[src/rtl/wb_pattern_master_if.sv]
// Wishbone classic bus bundle between the pattern master and an SDRAM-side slave.
// Signal suffixes are from the master's point of view.
interface wb_pattern_master_if #(
  parameter int DW = 32,
  parameter int AW = 26
);
  logic              wb_cyc_o;
  logic              wb_stb_o;
  logic              wb_we_o;
  logic [AW-1:0]     wb_addr_o;
  logic [DW-1:0]     wb_dat_o;
  logic [DW/8-1:0]   wb_sel_o;
  logic [2:0]        wb_cti_o;
  logic              wb_ack_i;
  logic [DW-1:0]     wb_dat_i;

  modport master (
    output wb_cyc_o, wb_stb_o, wb_we_o, wb_addr_o, wb_dat_o, wb_sel_o, wb_cti_o,
    input  wb_ack_i, wb_dat_i
  );

  modport slave (
    input  wb_cyc_o, wb_stb_o, wb_we_o, wb_addr_o, wb_dat_o, wb_sel_o, wb_cti_o,
    output wb_ack_i, wb_dat_i
  );
endinterface

[src/rtl/wb_pattern_master.sv]
// Memory test master: writes an incrementing pattern as a Wishbone burst, reads it
// back, counts mismatches and reports pass/fail, with an ack timeout as the only abort.
module wb_pattern_master #(
  parameter int DW  = 32,
  parameter int AW  = 26,
  parameter int BL  = 5,
  parameter int TMO = 1023
) (
  input  logic                sys_clk,
  input  logic                RESETN,
  input  logic                sdr_init_done,
  input  logic                start,
  input  logic [AW-1:0]       base_addr,
  input  logic [BL-1:0]       burst_len,
  input  logic [DW-1:0]       seed,
  wb_pattern_master_if.master wb,
  output logic                busy,
  output logic                done,
  output logic                pass,
  output logic                timeout,
  output logic [BL:0]         err_cnt,
  output logic [AW-1:0]       first_err_addr
);

  typedef enum logic [2:0] {
    S_IDLE, S_WAIT_INIT, S_WRITE, S_TURN, S_READ, S_DONE
  } state_t;

  localparam int            TW       = 16;
  localparam int            BYTES    = DW / 8;
  localparam logic [BL:0]   ONE_BEAT = 1;
  localparam logic [TW-1:0] TMO_LAST = TW'(TMO - 1);
  localparam logic [2:0]    CTI_INCR = 3'b010;
  localparam logic [2:0]    CTI_EOB  = 3'b111;

  state_t        state_q, state_d;
  logic [AW-1:0] base_q, base_d;
  logic [DW-1:0] seed_q, seed_d;
  logic [BL:0]   last_q, last_d;
  logic [BL:0]   beat_q, beat_d;
  logic [TW-1:0] tmo_q, tmo_d;
  logic          pass_q, pass_d;
  logic          timeout_q, timeout_d;
  logic [BL:0]   err_q, err_d;
  logic [AW-1:0] ferr_q, ferr_d;

  logic          active;
  logic          is_last;
  logic [AW-1:0] beat_addr;
  logic [DW-1:0] beat_data;

  // Beat address/data are derived from the sampled base/seed so a held beat stays stable.
  assign active    = (state_q == S_WRITE) || (state_q == S_READ);
  assign is_last   = (beat_q == last_q);
  assign beat_addr = base_q + AW'(beat_q) * AW'(BYTES);
  assign beat_data = seed_q + DW'(beat_q);

  // NOTE: every variable gets its default before the case so no path can infer a latch.
  always_comb begin
    state_d   = state_q;
    base_d    = base_q;
    seed_d    = seed_q;
    last_d    = last_q;
    beat_d    = beat_q;
    tmo_d     = tmo_q;
    pass_d    = pass_q;
    timeout_d = timeout_q;
    err_d     = err_q;
    ferr_d    = ferr_q;

    case (state_q)
      S_IDLE, S_DONE: begin
        if (start) begin
          base_d    = base_addr;
          seed_d    = seed;
          last_d    = (burst_len == '0) ? {1'b0, {BL{1'b1}}} : ({1'b0, burst_len} - ONE_BEAT);
          beat_d    = '0;
          tmo_d     = '0;
          pass_d    = 1'b0;
          timeout_d = 1'b0;
          err_d     = '0;
          ferr_d    = '0;
          state_d   = sdr_init_done ? S_WRITE : S_WAIT_INIT;
        end
      end

      S_WAIT_INIT: begin
        if (sdr_init_done) state_d = S_WRITE;
      end

      S_WRITE, S_READ: begin
        if (wb.wb_ack_i) begin
          tmo_d = '0;
          if (state_q == S_READ && wb.wb_dat_i != beat_data) begin
            if (err_q != '1) err_d = err_q + ONE_BEAT;
            if (err_q == '0) ferr_d = beat_addr;
          end
          if (is_last) begin
            beat_d = '0;
            if (state_q == S_WRITE) begin
              state_d = S_TURN;
            end else begin
              state_d = S_DONE;
              pass_d  = (err_d == '0) && !timeout_q;
            end
          end else begin
            beat_d = beat_q + ONE_BEAT;
          end
        end else if (tmo_q == TMO_LAST) begin
          state_d   = S_DONE;
          timeout_d = 1'b1;
          pass_d    = 1'b0;
        end else begin
          tmo_d = tmo_q + 16'd1;
        end
      end

      S_TURN: begin
        tmo_d   = '0;
        state_d = S_READ;
      end

      default: state_d = S_IDLE;
    endcase
  end

  // NOTE: sequential state uses non-blocking assignments only, so every flop samples pre-edge values.
  // NOTE: every flop, data registers included, is cleared by reset so all outputs read 0 immediately.
  always_ff @(posedge sys_clk or negedge RESETN) begin
    if (!RESETN) begin
      state_q   <= S_IDLE;
      base_q    <= '0;
      seed_q    <= '0;
      last_q    <= '0;
      beat_q    <= '0;
      tmo_q     <= '0;
      pass_q    <= 1'b0;
      timeout_q <= 1'b0;
      err_q     <= '0;
      ferr_q    <= '0;
    end else begin
      state_q   <= state_d;
      base_q    <= base_d;
      seed_q    <= seed_d;
      last_q    <= last_d;
      beat_q    <= beat_d;
      tmo_q     <= tmo_d;
      pass_q    <= pass_d;
      timeout_q <= timeout_d;
      err_q     <= err_d;
      ferr_q    <= ferr_d;
    end
  end

  // Bus outputs are gated by the active phase so idle and reset drive all-zero.
  always_comb begin
    wb.wb_cyc_o  = active;
    wb.wb_stb_o  = active;
    wb.wb_we_o   = (state_q == S_WRITE);
    wb.wb_addr_o = active ? beat_addr : '0;
    wb.wb_dat_o  = (state_q == S_WRITE) ? beat_data : '0;
    wb.wb_sel_o  = active ? '1 : '0;
    wb.wb_cti_o  = active ? (is_last ? CTI_EOB : CTI_INCR) : 3'b000;
  end

  assign busy           = (state_q == S_WAIT_INIT) || (state_q == S_WRITE) ||
                          (state_q == S_TURN)      || (state_q == S_READ);
  assign done           = (state_q == S_DONE);
  assign pass           = pass_q;
  assign timeout        = timeout_q;
  assign err_cnt        = err_q;
  assign first_err_addr = ferr_q;

endmodule

[src/flat_wrapper.sv]
// flat-port wrapper written by rule: the top's interface ports become plain ports
module wb_pattern_master_flat 
#(
  parameter int DW  = 32,
  parameter int AW  = 26,
  parameter int BL  = 5,
  parameter int TMO = 1023
)
  (sys_clk, RESETN, sdr_init_done, start, base_addr, burst_len, seed, busy, done, pass, timeout, err_cnt, first_err_addr, wb_wb_cyc_o, wb_wb_stb_o, wb_wb_we_o, wb_wb_addr_o, wb_wb_dat_o, wb_wb_sel_o, wb_wb_cti_o, wb_wb_ack_i, wb_wb_dat_i);
  wb_pattern_master_if #(.DW(DW), .AW(AW)) wb_i ();
  input  logic sys_clk;
  input  logic RESETN;
  input  logic sdr_init_done;
  input  logic start;
  input  logic [AW-1:0] base_addr;
  input  logic [BL-1:0] burst_len;
  input  logic [DW-1:0] seed;
  output logic busy;
  output logic done;
  output logic pass;
  output logic timeout;
  output logic [BL:0] err_cnt;
  output logic [AW-1:0] first_err_addr;
  output wire logic [$bits(wb_i.wb_cyc_o)-1:0] wb_wb_cyc_o;
  output wire logic [$bits(wb_i.wb_stb_o)-1:0] wb_wb_stb_o;
  output wire logic [$bits(wb_i.wb_we_o)-1:0] wb_wb_we_o;
  output wire logic [$bits(wb_i.wb_addr_o)-1:0] wb_wb_addr_o;
  output wire logic [$bits(wb_i.wb_dat_o)-1:0] wb_wb_dat_o;
  output wire logic [$bits(wb_i.wb_sel_o)-1:0] wb_wb_sel_o;
  output wire logic [$bits(wb_i.wb_cti_o)-1:0] wb_wb_cti_o;
  input wire logic [$bits(wb_i.wb_ack_i)-1:0] wb_wb_ack_i;
  input wire logic [$bits(wb_i.wb_dat_i)-1:0] wb_wb_dat_i;
  assign wb_wb_cyc_o = wb_i.wb_cyc_o;
  assign wb_wb_stb_o = wb_i.wb_stb_o;
  assign wb_wb_we_o = wb_i.wb_we_o;
  assign wb_wb_addr_o = wb_i.wb_addr_o;
  assign wb_wb_dat_o = wb_i.wb_dat_o;
  assign wb_wb_sel_o = wb_i.wb_sel_o;
  assign wb_wb_cti_o = wb_i.wb_cti_o;
  assign wb_i.wb_ack_i = wb_wb_ack_i;
  assign wb_i.wb_dat_i = wb_wb_dat_i;
  wb_pattern_master #(.DW(DW), .AW(AW), .BL(BL), .TMO(TMO)) u_core (.sys_clk(sys_clk), .RESETN(RESETN), .sdr_init_done(sdr_init_done), .start(start), .base_addr(base_addr), .burst_len(burst_len), .seed(seed), .wb(wb_i), .busy(busy), .done(done), .pass(pass), .timeout(timeout), .err_cnt(err_cnt), .first_err_addr(first_err_addr));
endmodule
[config.mk]
export PLATFORM = ihp-sg13g2
export DESIGN_NAME = wb_pattern_master_flat
export DESIGN_NICKNAME = d
export VERILOG_FILES = /design/src/rtl/wb_pattern_master_if.sv /design/src/rtl/wb_pattern_master.sv /design/src/flat_wrapper.sv
export SDC_FILE = /design/constraint.sdc
export NUM_CORES = 1
export LEC_CHECK = 0
export BUFFER_PORTS_ARGS = -buffer_cell sg13g2_buf_2
export CAP_MARGIN = 20
export CORE_ASPECT_RATIO = 0.6
export CORE_MARGIN = 20
export CORE_UTILIZATION = 25
export DETAILED_ROUTE_END_ITERATION = 12
export GPL_TIMING_DRIVEN = 0
export MAX_ROUTING_LAYER = Metal4
export PLACE_DENSITY = 0.5
export SKIP_LAST_GASP = 1
export SYNTH_ARGS = -nofsm -noshare
export SYNTH_HDL_FRONTEND = slang
export SYNTH_SLANG_ARGS = --single-unit
[constraint.sdc]
create_clock -name sys_clk -period 2.4 [get_ports sys_clk]
set_input_delay 0.36 -clock sys_clk [delete_from_list [all_inputs] [get_ports sys_clk]]
set_output_delay 0.36 -clock sys_clk [all_outputs]
set_load 0.05 [all_outputs]
-- Yosys cells after proc, flatten, opt, wreduce, memory -nomap -nowiden
Index checks and enable logic that the tools add are counted.
W data, S select, Z words.
- register bits after elaboration: 123
- bits of input ports: 100
- output and inout bits: 104
- logic and storage cells: 100
- $add $sub $neg: 6
- equality and inequality tests: 20
- muxes and demuxes: 42
- reduce and logical (&&, ||, !) cells: 22
- operators with widths (kind ; number):
    $mux W26 ; 5
    $mux W6 ; 9
    $pmux W26 S2 ; 1
    $mux W16 ; 3
    $pmux W16 S3 ; 1
    $add A32 B6 Y32 ; 1
    $mux W32 ; 1
    $ne A32 B32 Y1 ; 1
    $add A26 B8 Y26 ; 1
    $mux W3 ; 8
    $pmux W6 S2 ; 2
    $add A16 B1 Y16 const B ; 1
    $eq A16 B10 Y1 const B ; 1
    $add A6 B1 Y6 const B ; 2
    $logic_not A6 Y1 ; 2
    $pmux W3 S4 ; 1
    $reduce_and A5 Y1 ; 2
    $ne A2 B2 Y1 const B ; 4
    $reduce_and A4 Y1 ; 2
    $mux W1 ; 7
    $eq A3 B2 Y1 const B ; 2
    $eq A3 B3 Y1 const B ; 2
    $eq A6 B6 Y1 ; 1
    $ne A2 B1 Y1 const B ; 3
    18 further kinds ; 27

-- Logic depth before layout (Yosys ltp)
- depth in word-level cells: 12
- depth in mapped cells: 20
- depth with buffers taken out: 11

-- Worst setup path before layout
No wires, ideal clock.
- path kind: flip-flop to flip-flop
- start point: reg u_core.seed_q[11]
- end point: reg u_core.ferr_q[10] (netlist: u_core.first_err_addr[10])
- library setup time: 0.123 ns
- arrival time: 2.227 ns
- required time: 2.277 ns
- setup slack: 0.049 ns
- cell stages (with the launch flop): 19
- buffers on the path: 7
- period minus slack after synthesis: 2.351 ns
- cell sequence: dfrbpq_1 -> buf_4 -> and4_2 -> buf_4 -> and3_1 -> buf_4 -> and3_1 -> buf_8 -> nand2_2 -> nor4_2 -> xnor2_1 -> nand3b_1 -> a221oi_1 -> nand4_1 -> buf_4 -> nand3_1 -> buf_8 -> buf_16 -> mux2_1
- cells in the longest elaborated chain, start to end: 5
- ends and longest elaborated chain (what ; RTL line ; RTL):
    start, declared ; wb_pattern_master.sv:38 ; logic [DW-1:0] seed_q, seed_d;
    start signal, assigned ; wb_pattern_master.sv:133 ; seed_q <= '0;
    start signal, assigned ; wb_pattern_master.sv:144 ; seed_q <= seed_d;
    $add A32 B6 Y32 ; wb_pattern_master.sv:56 ; assign beat_data = seed_q + DW'(beat_q);
    $ne A32 B32 Y1 ; wb_pattern_master.sv:94 ; if (state_q == S_READ && wb.wb_dat_i != beat_data) begin
    $logic_and A1 B1 Y1 ; wb_pattern_master.sv:94 ;
    $ne A2 B1 Y1 (no line) ; n/a ;
    $reduce_and A5 Y1 (no line) ; n/a ;
    end signal, assigned ; wb_pattern_master.sv:151 ; ferr_q <= ferr_d;
    end, declared ; wb_pattern_master.sv:45 ; logic [AW-1:0] ferr_q, ferr_d;
Every way passes these cells.
A chain may end at the register's enable or synchronous reset.

-- Worst setup path after layout
- start point: reg u_core.seed_q[14]
- end point: reg u_core.ferr_q[11] (netlist: u_core.first_err_addr[11])
Same word-level chain as after synthesis.

==> impl_metrics.env <==
export IMPL_status="finished with violations"
export IMPL_violations="max-fanout violations, negative setup slack"
export IMPL_crit_path_end_kind="flip-flop"
export IMPL_first_pass_iters=4
export IMPL_antenna_found_initial=0
export IMPL_ctsHoldBuffers=0
export IMPL_area_growth_synth_to_final_pct=44.58
export IMPL_io_pins=204
export IMPL_slew_violations=0
export IMPL_grt_pass1_wl_mm=69.99
export IMPL_grt_max_degree=17
export IMPL_drv_fanout=1
export IMPL_worst_setup_path_start_kind="flip-flop"
export IMPL_final_hold_viol_count=0
export IMPL_clkSinkCount=122
export IMPL_cpLargestDelayFamily="simple AND/OR/NAND/NOR gates"
export IMPL_vias_per_cell=5.893
export IMPL_multi_input_area_um2=8236
export IMPL_via_count=8133
export IMPL_setup_ws_ns=-0.5864
export IMPL_overflow=0
export IMPL_gp_congestion=0.6159
export IMPL_maxSlewHeadroom=0.8128
export IMPL_synth_avg_cell_area_um2=15.86
export IMPL_fin_total_pwr_mw=13.98
export IMPL_drv_cap=0
export IMPL_routedWlPerCell_um=35.23
export IMPL_grt_pass1_vias=8830
export IMPL_cts_root_buf="buf_16"
export IMPL_slowest_stage="nand4_1"
export IMPL_drc=0
export IMPL_min_period_ns=2.986
export IMPL_crit_chain="buf_16, buf_1, nand4_1, buf_1, nor2_1, and2_1, nand4_1, or3_1, a22oi_1, and4_2, nand4_1, buf_4, buf_8, nand3_1, buf_8, buf_16, buf_16, mux2_1"
export IMPL_syn_nets=1065
export IMPL_clk_path_buf_depth=3
export IMPL_fin_area_um2=22120
export IMPL_taps=0
export IMPL_r2r_slack_ns=-0.59
export IMPL_cts_tree="built"
export IMPL_grt_use_total=0.1045
export IMPL_postSynthCellCount=965
export IMPL_irDropWorstVdd_v=0.006896
export IMPL_crit_type="flip-flop to flip-flop"
export IMPL_htreeDepth=5
export IMPL_hold_class="primary input to flip-flop"
export IMPL_worstMarginPinSlew_ns=0.4694
export IMPL_port_buffers=203
export IMPL_clock_fmax_mhz=334.8
export IMPL_start_util=0.2588
export IMPL_drt_first_iter_violations=387
export IMPL_nets=1476
export IMPL_yosysSeqAreaShare=0.3906
export IMPL_rows=49
export IMPL_cp_arrival_ns=3.16
export IMPL_fin_hold_ws_ns=0.2244
export IMPL_r2r_cells=18
export IMPL_synth_cell_types=39
export IMPL_worst_path_max_fanout=8
export IMPL_min_to="u_core.seed_q[26]"
export IMPL_reg2reg_from="u_core.seed_q[14]"
export IMPL_drive_gt1_frac=0.3210
export IMPL_pwr_density_cell_nw_per_um2=632.0
export IMPL_r2r_end="u_core.first_err_addr[11]"
export IMPL_path_buf_inv=8
export IMPL_clk_pin_slew_worst_paths_ns=0.02
export IMPL_hold_path_depth=3
export IMPL_clock_skew_ns=0.007616
export IMPL_min_from="seed[26]"
export IMPL_wirelength_mm=48.61
export IMPL_ys_ff_latch=122
export IMPL_seq_area_um2=5984
export IMPL_finalCritPeriodShare=1.244
export IMPL_cp_slowest_stage_delay_ns=0.24
export IMPL_crit_required_ns=2.57
export IMPL_fp_dieH_um=231.6
export IMPL_die_x_um=359.4
export IMPL_hpwlAfterDp_mm=38.07
export IMPL_syn_cell_area_um2=15300
export IMPL_setup_viol=61
export IMPL_rsz0062_at_grt="true"
export IMPL_clk_latency_ns=0.29
export IMPL_dpl_cell_area_um2=17610
export IMPL_diodes=0
export IMPL_core_area_um2=59120
export IMPL_synth_warnings=1
export IMPL_die_area_um2=83240
export IMPL_antenna_left=0
export IMPL_cts_made_buffers=49
export IMPL_nFillCells=3763
export IMPL_leakage_nw=2501
[what timing repair did]
item | in CTS | in global routing
endpoints found under the setup margin | 81 | 89
pin swaps | 45 | 38
setup buffers | 118 | 38
resized for setup | 175 | 86
[synthesized netlist by cell type (all sizes together)]
cell type	n	area, µm²
nand4	24	261.3
inv	33	185.1
buf	91	1219
nor2	102	747.5
and4	12	186.9
xnor2	61	885.4
nand3	31	281.2
nor4	14	163.3
nor2b	15	136.1
nand3b	3	38.10
or4	4	58.06
and3	11	139.7
or3	4	50.80
nor3	22	206.8
xor2	46	667.7
a22oi	10	108.5
nand2b	15	136.1
or2	10	90.72
and2	48	435.5
a221oi	11	159.7
nand2	81	591.5
a21oi	32	295.7
o21ai	71	644.1
mux2	83	1519
dfrbpq	122	5977
a21o	9	116.1
[sequential cells by signal (all words and copies together) (netlist names)]
| name | flops |
|---|---|
| u_core.beat_q | 6 |
| u_core.tmo_q | 16 |
| u_core.state_q | 3 |
| u_core.timeout | 1 |
| u_core.first_err_addr | 26 |
| u_core.err_cnt | 6 |
| u_core.seed_q | 32 |
| u_core.last_q | 5 |
| u_core.pass | 1 |
| u_core.base_q | 26 |
[metal layers]
metal   GRT usage  vias to the layer above  routed length (µm)
Metal3     0.1399                      124               24190
Metal1          -                     4199                   -
Metal5          -                        -                   0
Metal2     0.1643                     3810               23500
Metal4  0.0008066                        0                 917
[power by group]
| group | switching (mW) | internal (mW) | total (mW) |
|---|---|---|---|
| combinational | 3.40 | 2.63 | 6.03 |
| sequential | 0.312 | 3.65 | 3.96 |
| clock | 1.03 | 2.96 | 3.99 |
[area by class of cell]
type | instances | area share
Inverter | 33 | 0.008366
Timing Repair Buffer | 369 | 0.1939
Sequential cell | 122 | 0.2705
Clock buffer | 49 | 0.1005
Buffer | 82 | 0.05299
Multi-Input combinational cell | 719 | 0.3723
Clock inverter | 6 | 0.001476
[cell families after synthesis]
| logic type | synth area share |
|---|---|
| simple gates | 0.2303 |
| compound gates | 0.08654 |
| buf+inv | 0.09178 |
| flops | 0.3906 |
| xor+xnor | 0.1015 |
| mux | 0.09926 |
[worst register-to-register path, stage by stage, from the launching register on]
cell and delay, ns:
dfrbpq_1 0.21, buf_16 0.09, buf_1 0.16, nand4_1 0.21
buf_1 0.14, nor2_1 0.22, and2_1 0.17, nand4_1 0.18
or3_1 0.18, a22oi_1 0.13, and4_2 0.21, nand4_1 0.24
buf_4 0.16, buf_8 0.08, nand3_1 0.06, buf_8 0.12
buf_16 0.08, buf_16 0.07, mux2_1 0.16
[how the worst max path moves through the flow]
stage	start	endpoint	cells past startpoint
after floorplan	u_core.seed_q[11]	u_core.first_err_addr[10]	18
after global placement	u_core.beat_q[0]	u_core.first_err_addr[12]	18
after detailed placement	u_core.beat_q[2]	u_core.first_err_addr[22]	23
after CTS	u_core.beat_q[0]	u_core.first_err_addr[22]	23
after global routing	u_core.beat_q[2]	u_core.first_err_addr[22]	22
final	u_core.seed_q[14]	u_core.first_err_addr[11]	18
[metrics by stage]
step                TNS, ns  worst slack [ns]  utilization  std cells
floorplan                 0           0.04931            -        965
global placement     -24.12           -0.6976       0.2899       1168
detailed placement   -60.28            -1.678       0.2979       1233
CTS                  -24.44           -0.6485       0.3663       1377
global route         -33.30           -0.8143       0.3742       1380
finish               -19.33           -0.5864       0.3742       1380
[placed cells by master (no fill, tap or decap), types with 8 or more instances in the layout]
| master | count |
|---|---|
| dfrbpq_1 | 118 |
| a22oi_1 | 10 |
| o21ai_1 | 71 |
| xor2_1 | 46 |
| buf_4 | 17 |
| inv_1 | 38 |
| buf_8 | 82 |
| and3_1 | 11 |
| mux2_1 | 76 |
| a21o_1 | 8 |
| xnor2_1 | 61 |
| and2_1 | 48 |
| nor2_1 | 54 |
| nand2_1 | 73 |
| nor2_2 | 48 |
| nand2_2 | 8 |
| a21oi_1 | 29 |
| or2_1 | 9 |
| nor2b_1 | 15 |
| and4_2 | 8 |
| a221oi_1 | 11 |
| buf_16 | 59 |
| nor3_1 | 15 |
| nand3_1 | 31 |
| buf_1 | 152 |
| buf_2 | 190 |
| nand4_1 | 24 |
| nand2b_1 | 15 |
(Power assumes the default switching activity.)
